The PDK used here is ASAP7 with modified .lib files: the timing, capacitance and power values were changed, while the .lef, .gds and wire RC files are unchanged. All results below are for the modified .lib, and differ from what the original PDK gives.

===== config.mk =====
export PLATFORM = asap7
export DESIGN_NAME = can_tx_queue
export DESIGN_NICKNAME = d
export VERILOG_FILES = /design/src/rtl/can_tx_queue.sv
export SDC_FILE = /design/constraint.sdc
export NUM_CORES = 1
export LEC_CHECK = 0
export BUFFER_PORTS_ARGS = -buffer_cell BUFx2_ASAP7_75t_R
export CAP_MARGIN = 20
export CORE_UTILIZATION = 50
export CORNER = TC
export DETAILED_ROUTE_END_ITERATION = 7
export HOLD_SLACK_MARGIN = 15.0
export MAX_ROUTING_LAYER = M5
export PLACE_DENSITY_LB_ADDON = 0.3
export SLEW_MARGIN = 20
export SYNTH_ARGS = -nofsm -noshare
export SYNTH_HDL_FRONTEND = slang
export SYNTH_SLANG_ARGS = --single-unit
export TC_NLDM_LIB_FILES = /design/modified/asap7sc7p5t_AO_RVT_TT_nldm_211120.lib /design/modified/asap7sc7p5t_INVBUF_RVT_TT_nldm_220122.lib /design/modified/asap7sc7p5t_OA_RVT_TT_nldm_211120.lib /design/modified/asap7sc7p5t_SIMPLE_RVT_TT_nldm_211120.lib /design/modified/asap7sc7p5t_SEQ_RVT_TT_nldm_220123.lib
export TNS_END_PERCENT = 5

===== constraint.sdc =====
# times in ps, capacitances in fF
create_clock -name clk -period 650 [get_ports clk]
set_input_delay 130 -clock clk [delete_from_list [all_inputs] [get_ports clk]]
set_output_delay 130 -clock clk [all_outputs]
set_load 1 [all_outputs]

===== src/rtl/can_tx_queue.sv =====
// can_tx_queue
// Transmit message queue sitting directly upstream of the CAN transmit
// container. The host writes up to DEPTH frames, each an 11-bit ID plus a
// 64-bit payload. Once the bus is idle, the head frame is presented on
// address/data and send_data requests transmission. The frame is then
// tracked on rx until end-of-frame, and only then is the entry released.
//
// Optional feature macro: CAN_TXQ_TIMEOUT_EN
//   When defined, a per-frame bit-sample counter aborts a frame after
//   TIMEOUT_BITS samples, pulsing timeout and dropping the head entry.
//   When undefined, the frame wait is unbounded and timeout stays 0.
//
// Ports
//   clk        in   system clock, rising edge
//   rst        in   synchronous active-high reset
//   baud_clk   in   bit-rate clock; its rising edge marks a sample point
//   rx         in   CAN receive line (1 = recessive)
//   wr_en      in   enqueue strobe
//   wr_id      in   [10:0] frame ID to enqueue
//   wr_data    in   [63:0] payload to enqueue
//   full       out  count == DEPTH
//   empty      out  count == 0
//   count      out  [PTR_W:0] occupancy
//   address    out  [10:0] ID of the frame in flight
//   data       out  [63:0] payload of the frame in flight
//   send_data  out  transmit request
//   busy       out  high outside IDLE
//   done       out  one-cycle pulse on frame completion
//   timeout    out  one-cycle pulse on frame abort
module can_tx_queue #(
  parameter int DEPTH        = 4,
  parameter int PTR_W        = 2,
  parameter int IDLE_BITS    = 11,
  parameter int TIMEOUT_BITS = 200
) (
  input  logic             clk,
  input  logic             rst,
  input  logic             baud_clk,
  input  logic             rx,
  input  logic             wr_en,
  input  logic [10:0]      wr_id,
  input  logic [63:0]      wr_data,
  output logic             full,
  output logic             empty,
  output logic [PTR_W:0]   count,
  output logic [10:0]      address,
  output logic [63:0]      data,
  output logic             send_data,
  output logic             busy,
  output logic             done,
  output logic             timeout
);

  localparam int IC_W = $clog2(IDLE_BITS + 1);
  localparam logic [PTR_W:0] FULL_CNT = (PTR_W + 1)'(DEPTH);

  typedef enum logic [1:0] {
    S_IDLE,
    S_LOAD,
    S_SEND,
    S_WAIT_EOF
  } state_t;

  state_t r_state, w_state_nxt;

  // Bit sampling
  logic r_baud_q;
  logic w_bsamp, w_rec, w_dom;

  assign w_bsamp = baud_clk & ~r_baud_q;
  assign w_rec   = w_bsamp & rx;
  assign w_dom   = w_bsamp & ~rx;

  always_ff @(posedge clk) begin
    if (rst) r_baud_q <= 1'b0;
    else     r_baud_q <= baud_clk;
  end

  // Bus-idle counter
  logic [IC_W-1:0] r_idle_cnt;
  logic            w_bus_idle;

  assign w_bus_idle = (r_idle_cnt == IC_W'(IDLE_BITS));

  always_ff @(posedge clk) begin
    if (rst)                            r_idle_cnt <= '0;
    else if (w_dom)                     r_idle_cnt <= '0;
    else if (w_rec && !w_bus_idle)      r_idle_cnt <= r_idle_cnt + 1'b1;
  end

  // Queue storage
  logic [10:0]      r_id_mem   [DEPTH];
  logic [63:0]      r_data_mem [DEPTH];
  logic [PTR_W-1:0] r_wptr, r_rptr;
  logic [PTR_W:0]   r_count;
  logic             w_wr_acc, w_pop;

  assign full     = (r_count == FULL_CNT);
  assign empty    = (r_count == '0);
  assign count    = r_count;
  // Fullness is judged before any same-cycle pop, so a write into a full
  // queue is lost even when the head is released on that edge.
  assign w_wr_acc = wr_en & ~full;

  always_ff @(posedge clk) begin
    if (w_wr_acc) begin
      r_id_mem[r_wptr]   <= wr_id;
      r_data_mem[r_wptr] <= wr_data;
    end
  end

  always_ff @(posedge clk) begin
    if (rst) begin
      r_wptr  <= '0;
      r_rptr  <= '0;
      r_count <= '0;
    end else begin
      if (w_wr_acc) r_wptr <= r_wptr + 1'b1;
      if (w_pop)    r_rptr <= r_rptr + 1'b1;
      case ({w_wr_acc, w_pop})
        2'b10:   r_count <= r_count + 1'b1;
        2'b01:   r_count <= r_count - 1'b1;
        default: r_count <= r_count;
      endcase
    end
  end

  // Frame abort counter
  logic w_frm_last;
  logic w_load;

`ifdef CAN_TXQ_TIMEOUT_EN
  localparam int FC_W = $clog2(TIMEOUT_BITS + 1);
  logic [FC_W-1:0] r_frm_cnt;

  always_ff @(posedge clk) begin
    if (rst || w_load || (r_state == S_SEND && w_dom))
      r_frm_cnt <= '0;
    else if ((r_state == S_SEND || r_state == S_WAIT_EOF) && w_bsamp)
      r_frm_cnt <= r_frm_cnt + 1'b1;
  end

  assign w_frm_last = (r_frm_cnt == FC_W'(TIMEOUT_BITS - 1));
`else
  assign w_frm_last = 1'b0;
`endif

  // FSM
  logic w_done_nxt, w_tout_nxt;

  always_ff @(posedge clk) begin
    if (rst) r_state <= S_IDLE;
    else     r_state <= w_state_nxt;
  end

  always_comb begin
    w_state_nxt = r_state;
    w_done_nxt  = 1'b0;
    w_tout_nxt  = 1'b0;
    w_load      = 1'b0;
    case (r_state)
      S_IDLE: begin
        if (!empty && w_bus_idle) w_state_nxt = S_LOAD;
      end
      S_LOAD: begin
        w_load      = 1'b1;
        w_state_nxt = S_SEND;
      end
      S_SEND: begin
        if (w_dom) begin
          w_state_nxt = S_WAIT_EOF;
        end else if (w_bsamp && w_frm_last) begin
          w_tout_nxt  = 1'b1;
          w_state_nxt = S_IDLE;
        end
      end
      S_WAIT_EOF: begin
        // The SOF sample cleared idle_cnt, so in this state it equals the
        // run of consecutive recessive samples since SOF.
        if (w_rec && r_idle_cnt == IC_W'(IDLE_BITS - 1)) begin
          w_done_nxt  = 1'b1;
          w_state_nxt = S_IDLE;
        end else if (w_bsamp && w_frm_last) begin
          w_tout_nxt  = 1'b1;
          w_state_nxt = S_IDLE;
        end
      end
      default: w_state_nxt = S_IDLE;
    endcase
  end

  assign w_pop     = w_done_nxt | w_tout_nxt;
  assign send_data = (r_state == S_SEND);
  assign busy      = (r_state != S_IDLE);

  // Registered outputs
  logic [10:0] r_addr;
  logic [63:0] r_data;
  logic        r_done, r_tout;

  always_ff @(posedge clk) begin
    if (rst) begin
      r_addr <= '0;
      r_data <= '0;
      r_done <= 1'b0;
      r_tout <= 1'b0;
    end else begin
      r_done <= w_done_nxt;
      r_tout <= w_tout_nxt;
      if (w_load) begin
        r_addr <= r_id_mem[r_rptr];
        r_data <= r_data_mem[r_rptr];
      end
    end
  end

  assign address = r_addr;
  assign data    = r_data;
  assign done    = r_done;
  assign timeout = r_tout;

endmodule


===== asap7_excerpts/config.mk =====
# Excerpt of asap7/config.mk
# The design's config.mk overrides what is set with ?=.
export DONT_USE_CELLS          = *x1p*_ASAP7* *xp*_ASAP7*
export DONT_USE_CELLS          += SDF* ICG*
export IO_PLACER_H             ?= M4
export IO_PLACER_V             ?= M5
export MIN_ROUTING_LAYER       ?= M2
export MIN_CLK_ROUTING_LAYER   ?= M4
export MAX_ROUTING_LAYER       ?= M7

===== asap7_excerpts/tech.lef =====
# Excerpt of asap7/lef/asap7_tech_1x_201209.lef
LAYER M2
  TYPE ROUTING ;
  DIRECTION HORIZONTAL ;
  WIDTH 0.018 ;
  PITCH 0.045 0.036 ;
END M2
LAYER M3
  TYPE ROUTING ;
  DIRECTION VERTICAL ;
  PITCH 0.036 ;
  WIDTH 0.018 ;
END M3
LAYER M4
  TYPE ROUTING ;
  DIRECTION HORIZONTAL ;
  PITCH 0.048 ;
  WIDTH 0.024 ;
END M4
LAYER M5
  TYPE ROUTING ;
  DIRECTION VERTICAL ;
  PITCH 0.048 ;
  WIDTH 0.024 ;
END M5
LAYER M6
  TYPE ROUTING ;
  DIRECTION HORIZONTAL ;
  PITCH 0.064 ;
  WIDTH 0.032 ;
END M6
LAYER M7
  TYPE ROUTING ;
  DIRECTION VERTICAL ;
  PITCH 0.064 ;
  WIDTH 0.032 ;
  TYPE ROUTING ;
  DIRECTION VERTICAL ;
END M7
# Excerpt of asap7/lef/asap7sc7p5t_28_R_1x_220121a.lef
SITE asap7sc7p5t
  CLASS CORE ;
  SIZE 0.054 BY 0.270 ;
END asap7sc7p5t

===== asap7_excerpts/setRC.tcl =====
# Excerpt of asap7/setRC.tcl
# Resistance in kohm and capacitance in fF, per um of wire. Final timing uses extracted values instead.
set_layer_rc -layer M2 -resistance 4.62311E-02 -capacitance 1.84542E-01
set_layer_rc -layer M3 -resistance 3.63251E-02 -capacitance 1.53955E-01
set_layer_rc -layer M4 -resistance 2.03083E-02 -capacitance 1.89434E-01
set_layer_rc -layer M5 -resistance 1.93005E-02 -capacitance 1.71593E-01
set_layer_rc -layer M6 -resistance 1.18619E-02 -capacitance 1.76146E-01
set_layer_rc -layer M7 -resistance 1.25311E-02 -capacitance 1.47030E-01
set_wire_rc -signal -resistance 3.23151E-02 -capacitance 1.73323E-01
set_wire_rc -clock -resistance 5.13971E-02 -capacitance 1.44549E-01

===== asap7_excerpts/modified/cells.lib =====
/* modified .lib (not the original values) */
/* Excerpt of the modified library that the flow read. It holds, for a selection of cell families,
   the type with the most instances after synthesis of run 1. Some cells of the worst setup path
   after layout of run 1 are included. Some of that path's arcs have their delay table, with only
   the index points near the path's slews and loads. The other tables are samples, cut to their
   first index points. All files have the units and conditions of the first. Everything else is left
   out. */
/* /design/modified/asap7sc7p5t_AO_RVT_TT_nldm_211120.lib (modified) */
library (asap7sc7p5t_AO_RVT_TT_nldm_211120) {
  delay_model : table_lookup;
  capacitive_load_unit (1,ff);
  leakage_power_unit : "1pW";
  time_unit : "1ps";
  voltage_unit : "1V";
  nom_voltage : 0.7;
  lu_table_template (delay_template_7x7_x1) {
    variable_1 : input_net_transition;
    variable_2 : total_output_net_capacitance;
  }
  cell (AO21x1_ASAP7_75t_R) {
    area : 0.08748;
    leakage_power () {
      value : 202.626;
    }
    pin (Y) {
      direction : output;
      function : "(A1 * A2) + (B)";
      timing () {
        related_pin : "A1";
        timing_sense : positive_unate;
        timing_type : combinational;
        cell_rise (delay_template_7x7_x1) {
          index_1 ("5, 10");
          index_2 ("0.72, 1.44");
          values ( \
            "10.7702, 12.8842", \
            "11.4859, 13.5988" \
          );
        }
      }
    }
    pin (A1) {
      direction : input;
      capacitance : 0.628308;
    }
    pin (A2) {
      direction : input;
      capacitance : 0.644123;
    }
    pin (B) {
      direction : input;
      capacitance : 0.644933;
    }
  }
}
/* /design/modified/asap7sc7p5t_INVBUF_RVT_TT_nldm_220122.lib (modified) */
library (asap7sc7p5t_INVBUF_RVT_TT_nldm_211120) {
  lu_table_template (delay_template_7x7_x1) {
    variable_1 : input_net_transition;
    variable_2 : total_output_net_capacitance;
  }
  cell (BUFx2_ASAP7_75t_R) {
    area : 0.0729;
    leakage_power () {
      value : 271.488;
    }
    pin (Y) {
      direction : output;
      function : "A";
      timing () {
        related_pin : "A";
        timing_sense : positive_unate;
        timing_type : combinational;
        cell_rise (delay_template_7x7_x1) {
          index_1 ("10, 20, 40");
          index_2 ("1.44, 2.88, 5.76");
          values ( \
            "14.5824, 17.1119, 21.8533", \
            "17.0999, 19.6466, 24.282", \
            "21.2744, 23.9008, 28.5846" \
          );
        }
      }
    }
    pin (A) {
      direction : input;
      capacitance : 0.630449;
    }
  }
  cell (INVx1_ASAP7_75t_R) {
    area : 0.04374;
    leakage_power () {
      value : 102.318;
    }
    pin (Y) {
      direction : output;
      function : "!A";
      timing () {
        related_pin : "A";
        timing_sense : negative_unate;
        timing_type : combinational;
        cell_rise (delay_template_7x7_x1) {
          index_1 ("5, 10");
          index_2 ("0.72, 1.44, 2.88");
          values ( \
            "5.52572, 7.873, 12.4604", \
            "6.95949, 9.29272, 13.8503" \
          );
        }
      }
    }
    pin (A) {
      direction : input;
      capacitance : 0.719116;
    }
  }
}
/* /design/modified/asap7sc7p5t_OA_RVT_TT_nldm_211120.lib (modified) */
library (asap7sc7p5t_OA_RVT_TT_nldm_211120) {
  lu_table_template (delay_template_7x7_x1) {
    variable_1 : input_net_transition;
    variable_2 : total_output_net_capacitance;
  }
  power_lut_template (power_template_7x7_x1) {
    variable_1 : input_transition_time;
    variable_2 : total_output_net_capacitance;
  }
  cell (OA211x2_ASAP7_75t_R) {
    area : 0.11664;
    leakage_power () {
      value : 274.112;
    }
    pin (Y) {
      direction : output;
      function : "(A1 * B * C) + (A2 * B * C)";
      timing () {
        related_pin : "A1";
        timing_sense : positive_unate;
        timing_type : combinational;
        cell_rise (delay_template_7x7_x1) {
          index_1 ("5, 10");
          index_2 ("1.44, 2.88");
          values ( \
            "22.6628, 26.2695", \
            "23.8766, 27.4878" \
          );
        }
      }
      internal_power () {
        related_pin : "C";
        when : "(!A1 * A2 * B)";
        rise_power (power_template_7x7_x1) {
          index_1 ("5, 10, 20");
          index_2 ("1.44, 2.88");
          values ( \
            "0.155083, 0.160177", \
            "0.153459, 0.158668", \
            "0.152302, 0.157111" \
          );
        }
      }
    }
    pin (A1) {
      direction : input;
      capacitance : 0.42464;
    }
    pin (A2) {
      direction : input;
      capacitance : 0.44971;
    }
    pin (B) {
      direction : input;
      capacitance : 0.342616;
    }
    pin (C) {
      direction : input;
      capacitance : 0.351875;
    }
  }
}
/* /design/modified/asap7sc7p5t_SIMPLE_RVT_TT_nldm_211120.lib (modified) */
library (asap7sc7p5t_SIMPLE_RVT_TT_nldm_211120) {
  lu_table_template (delay_template_7x7_x1) {
    variable_1 : input_net_transition;
    variable_2 : total_output_net_capacitance;
  }
  power_lut_template (power_template_7x7_x1) {
    variable_1 : input_transition_time;
    variable_2 : total_output_net_capacitance;
  }
  cell (AND3x1_ASAP7_75t_R) {
    area : 0.08748;
    leakage_power () {
      value : 104.79;
    }
    pin (Y) {
      direction : output;
      function : "(A * B * C)";
    }
    pin (A) {
      direction : input;
      capacitance : 0.57796;
    }
    pin (B) {
      direction : input;
      capacitance : 0.541955;
    }
    pin (C) {
      direction : input;
      capacitance : 0.541244;
    }
  }
  cell (AND3x2_ASAP7_75t_R) {
    area : 0.10206;
    pin (Y) {
      direction : output;
      function : "(A * B * C)";
      timing () {
        related_pin : "A";
        timing_sense : positive_unate;
        timing_type : combinational;
        cell_rise (delay_template_7x7_x1) {
          index_1 ("20, 40, 80, 160");
          index_2 ("1.44, 2.88, 5.76");
          values ( \
            "34.4887, 39.1616, 46.9457", \
            "40.8115, 45.4926, 53.2899", \
            "50.159, 54.98, 62.918", \
            "63.2288, 68.26, 76.151" \
          );
        }
      }
    }
    pin (A) {
      direction : input;
      capacitance : 0.578649;
    }
    pin (B) {
      direction : input;
      capacitance : 0.539789;
    }
    pin (C) {
      direction : input;
      capacitance : 0.572432;
    }
  }
  cell (NAND2x1_ASAP7_75t_R) {
    area : 0.08748;
    leakage_power () {
      value : 180.646;
    }
    pin (Y) {
      direction : output;
      function : "(!A) + (!B)";
      timing () {
        related_pin : "A";
        timing_sense : negative_unate;
        timing_type : combinational;
        cell_rise (delay_template_7x7_x1) {
          index_1 ("5, 10, 20");
          index_2 ("0.72, 1.44, 2.88");
          values ( \
            "6.33003, 8.13819, 11.6649", \
            "7.37642, 9.24394, 12.7589", \
            "9.60793, 11.4402, 14.9987" \
          );
        }
      }
    }
    pin (A) {
      direction : input;
      capacitance : 1.14861;
    }
    pin (B) {
      direction : input;
      capacitance : 1.14878;
    }
  }
  cell (NOR2x1_ASAP7_75t_R) {
    area : 0.08748;
    leakage_power () {
      value : 173.153;
    }
    pin (Y) {
      direction : output;
      function : "(!A * !B)";
      timing () {
        related_pin : "A";
        timing_sense : negative_unate;
        timing_type : combinational;
        cell_rise (delay_template_7x7_x1) {
          index_1 ("5, 10, 20");
          index_2 ("0.72, 1.44, 2.88");
          values ( \
            "6.07748, 7.91469, 11.534", \
            "7.06208, 8.91379, 12.5519", \
            "8.62534, 10.6858, 14.3435" \
          );
        }
      }
      internal_power () {
        related_pin : "B";
        rise_power (power_template_7x7_x1) {
          index_1 ("5, 10");
          index_2 ("0.72, 1.44");
          values ( \
            "0.221239, 0.225574", \
            "0.214224, 0.220896" \
          );
        }
      }
    }
    pin (A) {
      direction : input;
      capacitance : 0.911238;
    }
    pin (B) {
      direction : input;
      capacitance : 0.925634;
    }
  }
  cell (OR3x1_ASAP7_75t_R) {
    area : 0.08748;
    leakage_power () {
      value : 100.762;
    }
    pin (Y) {
      direction : output;
      function : "(A) + (B) + (C)";
      timing () {
        related_pin : "A";
        timing_sense : positive_unate;
        timing_type : combinational;
        cell_rise (delay_template_7x7_x1) {
          index_1 ("5, 10");
          index_2 ("0.72, 1.44");
          values ( \
            "12.6395, 15.5467", \
            "14.2314, 17.1332" \
          );
        }
      }
    }
    pin (A) {
      direction : input;
      capacitance : 0.514613;
    }
    pin (B) {
      direction : input;
      capacitance : 0.481164;
    }
    pin (C) {
      direction : input;
      capacitance : 0.481413;
    }
  }
  cell (TIELOx1_ASAP7_75t_R) {
    area : 0.04374;
    leakage_power () {
      value : 3.14562;
    }
    pin (L) {
      direction : output;
      function : "0";
    }
  }
  cell (XNOR2x2_ASAP7_75t_R) {
    area : 0.16038;
    leakage_power () {
      value : 465.978;
    }
    pin (Y) {
      direction : output;
      function : "(A * B) + (!A * !B)";
      timing () {
        related_pin : "A";
        timing_sense : positive_unate;
        timing_type : combinational;
        when : "B";
        cell_rise (delay_template_7x7_x1) {
          index_1 ("5, 10");
          index_2 ("1.44, 2.88, 5.76");
          values ( \
            "25.2488, 29.5099, 36.8276", \
            "26.5801, 30.8406, 38.1598" \
          );
        }
      }
    }
    pin (A) {
      direction : input;
      capacitance : 0.807304;
    }
    pin (B) {
      direction : input;
      capacitance : 0.780489;
    }
  }
}
/* /design/modified/asap7sc7p5t_SEQ_RVT_TT_nldm_220123.lib (modified) */
library (asap7sc7p5t_SEQ_RVT_TT_nldm_220123) {
  lu_table_template (delay_template_7x7) {
    variable_1 : input_net_transition;
    variable_2 : total_output_net_capacitance;
  }
  power_lut_template (passive_power_template_7x1) {
    variable_1 : input_transition_time;
  }
  cell (DFFHQNx1_ASAP7_75t_R) {
    area : 0.2916;
    leakage_power () {
      value : 381.363;
    }
    pin (QN) {
      direction : output;
      function : "IQN";
      timing () {
        related_pin : "CLK";
        timing_sense : non_unate;
        timing_type : rising_edge;
        cell_rise (delay_template_7x7) {
          index_1 ("10, 20, 40");
          index_2 ("2.88, 5.76, 11.52");
          values ( \
            "38.6995, 47.0822, 61.9721", \
            "40.7526, 49.1359, 64.0256", \
            "44.16, 52.5407, 67.439" \
          );
        }
      }
    }
    pin (CLK) {
      direction : input;
      capacitance : 0.455747;
      internal_power () {
        when : "(!D * !QN)";
        fall_power (passive_power_template_7x1) {
          index_1 ("5, 10");
          values ( \
            "0.453331, 0.45062" \
          );
        }
      }
    }
    pin (D) {
      direction : input;
      capacitance : 0.536469;
    }
    ff (IQN,IQNN) {
      clocked_on : "CLK";
      next_state : "!D";
    }
  }
}

Results with the modified .lib:
# ---- Word-level counts from Yosys, hierarchy flattened
# Memory sizes are Yosys's and may differ from the RTL's. A register that Yosys moved wholly into a read port is not among the register bits.
# Index checks and enable logic that the tools add are counted.
dict set report op_classes {
  mux 10
  n_reduce_logical 11
  eq_ne 11
  bitwise 7
  addsub 5
}
# op n
set op_table {}
lappend op_table {{$eq 4x4->1 const B} 2}
lappend op_table {{$pmux 2 s4} 1}
lappend op_table {{$eq 2x2->1 const B} 3}
lappend op_table {{$mux 2} 3}
lappend op_table {{$pmux 3 s2} 1}
lappend op_table {{$mux 1} 5}
lappend op_table {{$add 2x1->2 const B} 2}
lappend op_table {{$add 4x1->4 const B} 1}
lappend op_table {{$and 1x1->1} 4}
lappend op_table {{$eq 2x1->1 const B} 2}
lappend op_table {{$ne 2x2->1 const B} 2}
lappend op_table {{$reduce_bool 2->1} 2}
lappend op_table {{$add 3x1->3 const B} 1}
lappend op_table {{$eq 3x3->1 const B} 1}
lappend op_table {{$logic_and 1x1->1} 3}
lappend op_table {{$logic_not 3->1} 1}
lappend op_table {{$not 1->1} 3}
lappend op_table {{$reduce_and 3->1} 1}
lappend op_table {{$sub 3x1->3 const B} 1}
lappend op_table {{$logic_not 1->1} 2}
lappend op_table {{$logic_not 2->1} 1}
lappend op_table {{$ne 2x1->1 const B} 1}
lappend op_table {{$reduce_or 2->1} 1}
dict set report word_totals {
  ramBits 300
  ff_bits 15
  inputBits 80
  elab_cells 53
  memories 2
}
# memory depth width rd rd_ports_with_merged_regs write_ports line_no
set memory_table {}
lappend memory_table {r_data_mem 4 64 1 1 1 93} ;# logic [63:0] r_data_mem [DEPTH];
lappend memory_table {r_id_mem 4 11 1 1 1 92} ;# logic [10:0] r_id_mem [DEPTH];

# ---- Logic depth before layout (Yosys ltp)
# Gate-level depths: netlist of run 1.
dict set report logic_depth {
  word_depth 8
  ltp_mapped 9
  depth_no_buf 5
}

# ---- Worst setup path after synthesis of run 1
# OpenSTA, ideal clock, no wires.
dict set report synth_timing {
  kind {input to register}
  start {input rx}
  end {register r_rptr[1]}
  required_time_ps 640.1
  stages 6
  arrival_ps 295.5
  setup_time_ps 9.9
  slack_ps 344.7
  path_cell_list {AND4x1 AND4x1 BUFx3 AND3x1 XNOR2x1 AND2x4}
}
dict set report synth_via {
  elab_chain_len 4
}
# item line_no
set synth_rtl {}
lappend synth_rtl {{start, declared} 39} ;# input logic rx,
lappend synth_rtl {{$and 1x1->1} 71} ;# assign w_rec = w_bsamp & rx;
lappend synth_rtl {{$logic_and 1x1->1} 180} ;# if (w_rec && r_idle_cnt == IC_W'(IDLE_BITS - 1)) begin
lappend synth_rtl {{$mux 1} 180}
lappend synth_rtl {{$mux 1} 161} ;# case (r_state)
lappend synth_rtl {{end signal, assigned} 119} ;# if (w_pop) r_rptr <= r_rptr + 1'b1;
lappend synth_rtl {{end, declared} 94} ;# logic [PTR_W-1:0] r_wptr, r_rptr;
# No other way between the ends.
# A chain may end at the register's enable or synchronous reset.

# ---- Worst setup path after layout of run 1
dict set report layout_timing {
  start {register r_count[0] (netlist: count[0])}
  end {output empty}
}
dict set report layout_via {
  elab_chain_len 1
}
# item line_no
set layout_rtl {}
lappend layout_rtl {{start, declared} 95} ;# logic [PTR_W:0] r_count;
lappend layout_rtl {{start signal, assigned} 121} ;# 2'b10: r_count <= r_count + 1'b1;
lappend layout_rtl {{start signal, assigned} 122} ;# 2'b01: r_count <= r_count - 1'b1;
lappend layout_rtl {{start signal, assigned} 123} ;# default: r_count <= r_count;
lappend layout_rtl {{$logic_not 3->1} 99} ;# assign empty = (r_count == '0);
lappend layout_rtl {{end, declared} 44} ;# output logic empty,
# No other way between the ends.

# ---- The excerpt's cells in the synthesized netlist of run 1
# cell n area_um2
set synth_cells_by_type {}
lappend synth_cells_by_type {DFFHQNx1 390 113.724}
lappend synth_cells_by_type {NOR2x1 303 26.506}
lappend synth_cells_by_type {AO21x1 301 26.331}
lappend synth_cells_by_type {INVx1 242 10.585}
lappend synth_cells_by_type {OA211x2 227 26.477}
lappend synth_cells_by_type {BUFx2 175 12.758}
lappend synth_cells_by_type {NAND2x1 157 13.734}
lappend synth_cells_by_type {OR3x1 81 7.086}
lappend synth_cells_by_type {AND3x1 11 0.962}
lappend synth_cells_by_type {XNOR2x2 4 0.642}
lappend synth_cells_by_type {AND3x2 1 0.102}
lappend synth_cells_by_type {TIELOx1 1 0.044}
lappend synth_cells_by_type {{types not in the excerpt (14)} 77 8.048}
lappend synth_cells_by_type {{all cells} 1970 247.000}

# ---- Cell delays on the worst setup path of the routed design of run 1
# Extracted parasitics: loads include the wires, and delays are computed at the effective capacitance, not at the whole load.
dict set report layout_path_start {
  kind {register to output}
  launch_clk_at_ps 73.4
}
# cell arc edge_in_out input_wire_delay_ps input_transition_ps fanout load_fF cell_delay_ps t_out_ps
set layout_arcs {}
lappend layout_arcs {DFFHQNx1 {CLK -> QN} {rise -> rise} 0.0 17.9 10 8.39 55.0 128.4}
lappend layout_arcs {AND3x2 {A -> Y} {rise -> rise} 0.9 54.3 2 1.83 45.3 174.6}
lappend layout_arcs {BUFx2 {A -> Y} {rise -> rise} 0.4 19.1 1 1.17 16.4 191.4}
dict set report layout_capture {
  arrival_ps 191.5
  required_time_ps 520.0
  slack_ps 328.5
}

Results with the modified .lib:
==> out/summary.txt, run 1 <==
final count of negative-setup-slack endpoints = 0
Routed Antenna Nets = 0
initial DRC count = 351
Critical Path Start Type = register
required time worst endpoint = 520 ps
Net Switching = 0.638 mW
share of cells above drive strength 1 = 23.5%
Final Skew = 10.5 ps
drc violations = 0
Synthesis Warnings = 1
post-synthesis area per instance = 0.125 µm²
switching share of power = 31.2%
Clock Power Share = 23.2%
Synth async-reset ratio = 0%
Post-Syn Area = 247 µm²
CTS H-tree lvls = 1
grt total ovfl = 0
RSZ-0062 raised after global routing = no
Worst setup EP type = primary output
critical path type = reg -> out
Total GRT Usage = 11.7%
Hold WC Path Type = reg -> reg
Top FF cell, synth = DFFHQNx1
worst-path cell chain = AND3x2, BUFx2
Area Overhead vs Synth = 3.89%
ant diodes = 0
CP max stage cell = DFFHQNx1
Core ar. = 491 µm²
worst rel slew slack = 28.5%
CP max stage delay = 55 ps
Die Ht = 24.2 µm
Die Area = 587 µm²
sequential power share = 51.8%
clk sinks = 390
Overall Power = 2.04 mW
pwr dens = 7970 mW/mm²
critical path's top delay family = flip-flops
Clock Tree Buf Depth = 3
post-CTS sizing = 0
I/O Pins = 164
final non-filler cell total = 2,124
register area share after synthesis = 46.0%
TritonCTS Buffers = 19
final WL = 4420 µm
Leak = 381 nW
final hold vios = 0
Logic pwr share = 25.0%
fin. max-slew vios = 0
CTS clk-pin slew, worst paths = 18 ps
Setup Buffers After CTS = 0
largest net degree at the start of global routing = 92
Worst Tran Pin Value = 229 ps
Internal = 1.41 mW
vias per cell = 7.18
CTS tree = done
Buffers on Ports = 162
status = completed
Gate Count Post-Synth = 1,970
FP Rows = 82
#FFs+latches synth = 390
first-pass GRT wire length = 7030 µm
arrival time worst endpoint = 192 ps
vias in the first global route = 14.2k
TritonRoute pass-1 iters = 4
Final nets = 2,028
WHS = 42.8 ps
worst skew pair latency = 75 ps
final worst-path cycle share = 49.5%
Cells after DPL = 2,089
Initial Utilization = 50.3%
Clock Tree Root = BUFx8
highest clock rate = 3110 MHz
placed instance area = 249 µm²
DR WL/cell = 2.08 µm
max_cap viols = 0
Vias = 15.3k
DP Wirelength = 2570 µm
global placer's final weighted congestion = 0.565
highest ir drop seen on vdd = 3.23 mV
Yosys cell types = 26
Die Wd = 24.2 µm
setup_tns = 0 ps
Final min period = 322 ps
syn_nets = 2,050
final instance area = 257 µm²
hold_buf cts = 0
worst path bufs/invs = 1
critical path peak fanout = 10
==> power by group through the flow <==
stage | Sequential, mW | Clock, mW | Combinational, mW
after CTS | 1.06 | 0.480 | 0.511
after floorplan | 1.06 | 0 | 0.470
after global placement | 1.08 | 0 | 0.499
after global routing | 1.07 | 0.500 | 0.548
after detailed placement | 1.08 | 0 | 0.507
final | 1.06 | 0.475 | 0.511
==> per-stage QoR <==
step                util (%)  setup WS (ps)
floorplan                  -            345
detailed placement      50.6            303
CTS                     52.2            326
global route            52.2            324
global placement        50.4            304
finish                  52.2            328
==> sequential cells by signal, indices dropped and copies added, names as in the netlist <==
signal,flops
address,11
count,3
data,64
done,1
r_baud_q,1
r_data_mem,256
r_id_mem,44
r_idle_cnt,4
r_rptr,2
r_state,2
r_wptr,2
==> kinds of logic (layout without fill, tap and decap cells) <==
kind of cell	after synthesis	after routing	synth area share (%)
other	1	1	0.0177
and+or+nand+nor	569	569	20.2
DFF	390	390	46.0
AOI/OAI and AO/OA	539	539	21.9
xor gates and xnor gates	6	6	0.401
buffers and inverters	465	455	11.4
==> worst min-delay path, delay by kind of cell (launching register included) <==
family          cells  cell delay [ps]
compound gates      1               11
flops               1               33
simple gates        1                7
==> cell usage after synthesis (2+ instances only) <==
cell	n	share of area, %
OA211x2	227	11
AND3x1	11	0.39
AO21x1	301	11
OR3x1	81	2.9
BUFx3	33	1.2
XNOR2x1	2	0.14
BUFx2	175	5.2
DFFHQNx1	390	46
OA21x2	5	0.21
NAND2x1	157	5.6
NOR2x1	303	11
AND4x1	5	0.21
INVx1	242	4.3
XNOR2x2	4	0.26
BUFx4f	8	0.38
AOI21x1	2	0.094
OAI21x1	3	0.14
AND2x2	6	0.21
OR4x1	2	0.083
BUFx6f	7	0.41
==> per-layer routing <==
metal	share of wire, %	GRT usage [%]	vias up	routed length (µm)
M4	7.3	1.78	116	322
M6	0	-	0	0
M5	3.9	2.47	0	172
M2	43	21.8	8215	1880
M1	-	-	6284	-
M3	46	17.8	636	2040
M7	0	-	-	0
==> worst paths after layout <==
path / startpoint / end / slack, ps / depth (start not counted)
worst min-delay path: r_data_mem[2][63]$_DFFE_PP_ / r_data_mem[2][63]$_DFFE_PP_ / 43 / 2
worst min register to register: r_data_mem[2][63]$_DFFE_PP_ / r_data_mem[2][63]$_DFFE_PP_ / 43 / 2
worst max register to register: r_rptr[1]$_SDFFE_PP0P_ / data[36]$_SDFFE_PP0P_ / 352 / 5
worst max-delay path: count[0]$_SDFFE_PP0P_ / empty / 328 / 2
==> final cells by class <==
cell class / count / area (µm²)
repair buffers: 180 / 14.7
flip-flops and latches: 390 / 114
fillers: 2483 / 235
clock buffers: 28 / 7.03
clock inverters: 5 / 0.612
inverters: 242 / 10.6
well taps: 164 / 4.78
tie cells: 1 / 0.0437
multi-input cells: 1114 / 105
==> layout by cell type, fill, tap and decap left out, types with 10 or more instances in the layout <==
| cell | instances |
|---|---|
| DFFHQNx1 | 389 |
| NOR2x1 | 303 |
| AO21x1 | 301 |
| INVx1 | 240 |
| OA211x2 | 227 |
| BUFx2 | 164 |
| NAND2x1 | 157 |
| OR3x1 | 81 |
| BUFx16f | 16 |
| AND3x1 | 11 |
| BUFx8 | 10 |
(Power assumes the default switching activity.)
==> run 2: changes to the inputs <==
ABC_AREA = 1   (was unset)
clock period = 285 ps   (was 650 ps; I/O delays follow)
Results with the modified .lib:
==> out/summary.txt, run 2 <==
status = completed
worst skew pair latency = 70 ps
CP max stage delay = 41 ps
Routed Antenna Nets = 0
Gate Count Post-Synth = 1,844
Leak = 420 nW
FP Rows = 81
final worst-path cycle share = 89.4%
most common library cell in the layout ignoring fill and taps = AO21x1
drc violations = 0
max_cap viols = 0
Top FF cell, synth = DFFHQNx1
largest area contributor in the netlist = DFFHQNx1
global placer's final weighted congestion = 0.564
max reg flops = 256
I/O Pins = 164
Logic pwr share = 17.6%
Buffers on Ports = 162
fin. max-slew vios = 0
TritonCTS Buffers = 19
post-CTS sizing = 0
DP Wirelength = 3070 µm
TritonRoute pass-1 iters = 4
Synth async-reset ratio = 0%
critical path type = reg -> out
Clock Tree Buf Depth = 3
required time worst endpoint = 228 ps
sequential power share = 54.8%
arrival time worst endpoint = 198 ps
setup_tns = 0 ps
final hold vios = 0
Stages on worst setup path = 4
CTS tree = done
vias per cell = 7.35
Synthesis Warnings = 1
CTS H-tree lvls = 1
Final nets = 2,085
Area Overhead vs Synth = 8.90%
Final Skew = 8.58 ps
most frequent cells in the layout = AO21x1, DFFHQNx1, BUFx2
Vias = 16.0k
CTS clk-pin slew, worst paths = 20 ps
Clock Power Share = 27.6%
top cell types by occurrence after synthesis = AO21x1, DFFHQNx1, NOR2x1, AOI21x1, BUFx2
Net Switching = 1.13 mW
pwr dens = 13,900 mW/mm²
largest net degree at the start of global routing = 80
Clock Tree Root = BUFx8
Die Area = 585 µm²
wl on M2 = 1990 µm
Initial Utilization = 50.8%
grt total ovfl = 0
final WL = 4730 µm
worst rel slew slack = 41.7%
M3 wire len = 2310 µm
CP max stage cell = DFFHQNx1
Die Ht = 24.2 µm
highest clock rate = 3930 MHz
vias in the first global route = 15.2k
highest ir drop seen on vdd = 5.97 mV
share of cells above drive strength 1 = 20.5%
worst path bufs/invs = 3
Die Wd = 24.2 µm
worst reg-to-reg path cell count = 6
#FFs+latches synth = 390
Final min period = 255 ps
area occupied by multi-input gates = 114 µm²
Worst setup EP type = primary output
initial DRC count = 274
Core ar. = 484 µm²
Critical Path Start Type = register
count leader, synth = AO21x1
Worst Tran Pin Value = 187 ps
first-pass GRT wire length = 7610 µm
Setup Buffers After CTS = 0
sequential cell area = 114 µm²
main area contributors after synthesis = DFFHQNx1, AO21x1, AOI21x1, NOR2x1, BUFx2
hold_buf cts = 79
Synth top area share = 46.2%
register area share after synthesis = 46.2%
worst-path cell chain = INVx2, BUFx6f, NOR2x1, BUFx2
M4 WL = 302 µm
clk sinks = 390
Hold Crit Depth = 4
DR WL/cell = 2.17 µm
syn_nets = 1,924
ant diodes = 0
Reg with most FFs = r_data_mem
Yosys cell types = 24
post-synthesis area per instance = 0.133 µm²
switching share of power = 30.5%
Hold WC Path Type = in -> reg
Post-Syn Area = 246 µm²
critical path peak fanout = 77
Total GRT Usage = 12.6%
Fillers = 2,544
Cells after DPL = 2,059
final non-filler cell total = 2,178
RSZ-0062 raised after global routing = no
final count of negative-setup-slack endpoints = 0
Internal = 2.58 mW
critical path's top delay family = buffers and inverters
## run 2: cell type report
type                    count  share of cell area (%)
well taps                 162                    1.76
clock inverters            11                   0.392
flip-flops and latches    390                    42.5
inverters                 100                    1.68
repair buffers            291                    8.94
clock buffers              21                    2.20
multi-input cells        1202                    42.5
tie cells                   1                  0.0163
## run 2: path summary, 6_finish.rpt
check | slack [ps] | from | to
setup / recovery | 30 | r_state[0]$_SDFFE_PP0P_ | send_data
hold / removal | 15 | wr_data[14] | r_data_mem[0][14]$_DFFE_PP_
setup reg to reg | 34 | count[0]$_SDFFE_PP0P_ | r_data_mem[0][40]$_DFFE_PP_
hold reg to reg | 32 | r_data_mem[2][54]$_DFFE_PP_ | r_data_mem[2][54]$_DFFE_PP_
## run 2: logic make-up after synthesis
group / Yosys count / share of synthesized area, %
AO/OA/AOI/OAI: 844 / 33.3
other: 1 / 0.0178
flip-flops: 390 / 46.2
buffers and inverters: 251 / 7.43
AND/OR/NAND/NOR: 358 / 13.0
## run 2: routing by layer
metal  vias up  global-route usage (%)  part of all wire, %
M1        6471                       -                    -
M2        8784                    23.5                   42
M3         631                    20.1                   49
M4         114                    1.65                  6.4
M5           0                    1.71                  2.9
M6           0                       -                    0
M7           -                       -                    0
## run 2: worst register-to-register path, stage delays in order, from the launching register on
cell and delay (ps):
DFFHQNx1 43, NAND2x2 17, OAI21x1 20, OR3x1 43, BUFx24 28, NOR2x1 81
AOI21x1 8
## run 2: power groups by stage
stage | registers, mW | clock network (mW) | logic (mW)
4_1_cts | 2.04 | 1.04 | 0.653
5_1_grt | 2.05 | 1.08 | 0.692
2_1_floorplan | 2.05 | 0 | 0.567
6_report | 2.03 | 1.03 | 0.653
3_5_place_dp | 2.07 | 0 | 0.630
3_3_place_gp | 2.07 | 0 | 0.619
## run 2: through the flow
stage	hold slack, ps	utilization [%]	instance area [µm²]	power, mW	setup WS [ps]
6_report	15.1	55.3	268	3.71	30.3
5_1_grt	15.3	55.3	268	3.82	14.6
4_1_cts	15.1	55.2	267	3.73	20.9
3_5_place_dp	32.0	52.6	255	2.70	68.3
3_3_place_gp	31.7	52.6	255	2.69	65.5
2_1_floorplan	31.1	-	246	2.61	99.3
==> run 3: changes to the inputs <==
--- a/config.mk
+++ b/config.mk
@@ -12,2 +12,3 @@
 export CORNER = TC
+export CTS_CLUSTER_DIAMETER = 20
 export DETAILED_ROUTE_END_ITERATION = 7
==> constraint.sdc (replaced) <==
# times in ps, capacitances in fF
create_clock -name clk -period 285 [get_ports clk]
set_input_delay 71.25 -clock clk [delete_from_list [all_inputs] [get_ports clk]]
set_output_delay 71.25 -clock clk [all_outputs]
set_load 1 [all_outputs]
Results with the modified .lib:
==> out/summary.txt, run 3 (synthesis results as in run 2) <==
Final min period = 269 ps
status = completed
Clock Power Share = 28.2%
most common library cell in the layout ignoring fill and taps = AO21x1
final WL = 4750 µm
WHS = 18.3 ps
drc violations = 0
share of cells above drive strength 1 = 17.0%
fin. max-slew vios = 0
first-pass GRT wire length = 7580 µm
CTS tree = done
highest ir drop seen on vdd = 5.64 mV
Die Wd = 24.2 µm
post-CTS sizing = 0
Crit. Startpoint = r_state[0]$_SDFFE_PP0P_
CTS H-tree lvls = 1
largest net degree at the start of global routing = 80
critical path peak fanout = 77
grt total ovfl = 0
highest clock rate = 3720 MHz
r2r startpoint = count[1]$_SDFFE_PP0P_
final worst-path cycle share = 94.3%
sequential power share = 54.8%
arrival time worst endpoint = 198 ps
max reg flops = 256
Logic pwr share = 17.0%
vias in the first global route = 14.9k
TritonCTS Buffers = 19
hold wc startpoint = wr_data[25]
Reg with most FFs = r_data_mem
Vias = 15.6k
Critical Path Start Type = register
TritonRoute pass-1 iters = 4
switching share of power = 29.9%
clk sinks = 390
required time worst endpoint = 214 ps
Setup WS pre-CTS = 54.5 ps
Routed Antenna Nets = 0
Setup Buffers After CTS = 0
initial DRC count = 277
Cells after DPL = 2,059
RSZ-0062 raised after global routing = no
Buffers on Ports = 162
Die Area = 585 µm²
most frequent cells in the layout = AO21x1, DFFHQNx1, NOR2x1
hold_buf cts = 0
Clock Tree Root = BUFx8
CTS clk-pin slew, worst paths = 17 ps
FP Rows = 81
Clock Tree Buf Depth = 3
setup_tns = 0 ps
vias per cell = 7.47
Total GRT Usage = 12.7%
final hold vios = 0
Area Overhead vs Synth = 6.18%
Final nets = 1,998
worst rel slew slack = 56.1%
Core ar. = 484 µm²
global placer's final weighted congestion = 0.599
critical path type = reg -> out
DP Wirelength = 3050 µm
ant diodes = 0
Final Skew = 8.24 ps
Worst Slack Setup Final = 16.2 ps
I/O Pins = 164
Worst Tran Pin Value = 140 ps
final non-filler cell total = 2,091
DR WL/cell = 2.27 µm
Hold WC Path Type = in -> reg
Worst setup EP type = primary output
Net Switching = 1.11 mW
Die Ht = 24.2 µm
final count of negative-setup-slack endpoints = 0
Leak = 406 nW
Internal = 2.60 mW
max_cap viols = 0
pwr dens = 14,200 mW/mm²
fin util = 54.0%
Initial Utilization = 50.8%
worst skew pair latency = 70 ps
## run 3: changes by cell type in the layout (fill, tap and decap cells not counted), sizes merged
cell     previous run  this run
CKINVDC             1         0
BUF               312       230
INV               110       106
## run 3: final cells by class
cell class | count | area [µm²]
fill | 2473 | 223
clock buffer | 26 | 6.58
multi-input combinational | 1202 | 114
timing repair buffer | 204 | 17.1
clock inverter | 6 | 0.481
sequential | 390 | 114
inverter | 100 | 4.49
tap | 162 | 4.72
tie | 1 | 0.0437
## run 3: per-stage QoR
stage	power, mW	cell area [µm²]
after floorplan	2.61	246
after global placement	2.69	254
after detailed placement	2.70	254
after CTS	3.73	261
after global routing	3.83	261
final	3.71	261
## run 3: power by group through the flow
stage / Clock (mW) / Sequential (mW) / Combinational [mW]
finish: 1.05 / 2.04 / 0.631
global route: 1.10 / 2.06 / 0.672
CTS: 1.06 / 2.04 / 0.634
detailed placement: 0 / 2.07 / 0.631
global placement: 0 / 2.07 / 0.620
floorplan: 0 / 2.05 / 0.567
## run 3: path summary, 6_finish.rpt
check,depth (start not counted),slack [ps],to
setup / recovery,4,16,send_data
hold / removal,3,18,r_data_mem[2][25]$_DFFE_PP_
setup reg to reg,6,57,r_data_mem[1][54]$_DFFE_PP_
hold reg to reg,1,32,r_data_mem[0][44]$_DFFE_PP_
## run 3: metal layers
layer / share of wire (%) / GRT usage [%] / vias to the layer above / wire length [µm]
M1: - / - / 6297 / -
M7: 0 / - / - / 0
M4: 8.0 / 1.99 / 122 / 378
M5: 3.0 / 2.06 / 0 / 144
M6: 0 / - / 0 / 0
M3: 48 / 20.0 / 660 / 2300
M2: 41 / 23.3 / 8540 / 1930
## run 3: critical path, stage by stage (launching register included)
cell	delay, ps
DFFHQNx1	41
INVx2	11
BUFx6f	33
NOR2x1	18
BUFx2	18
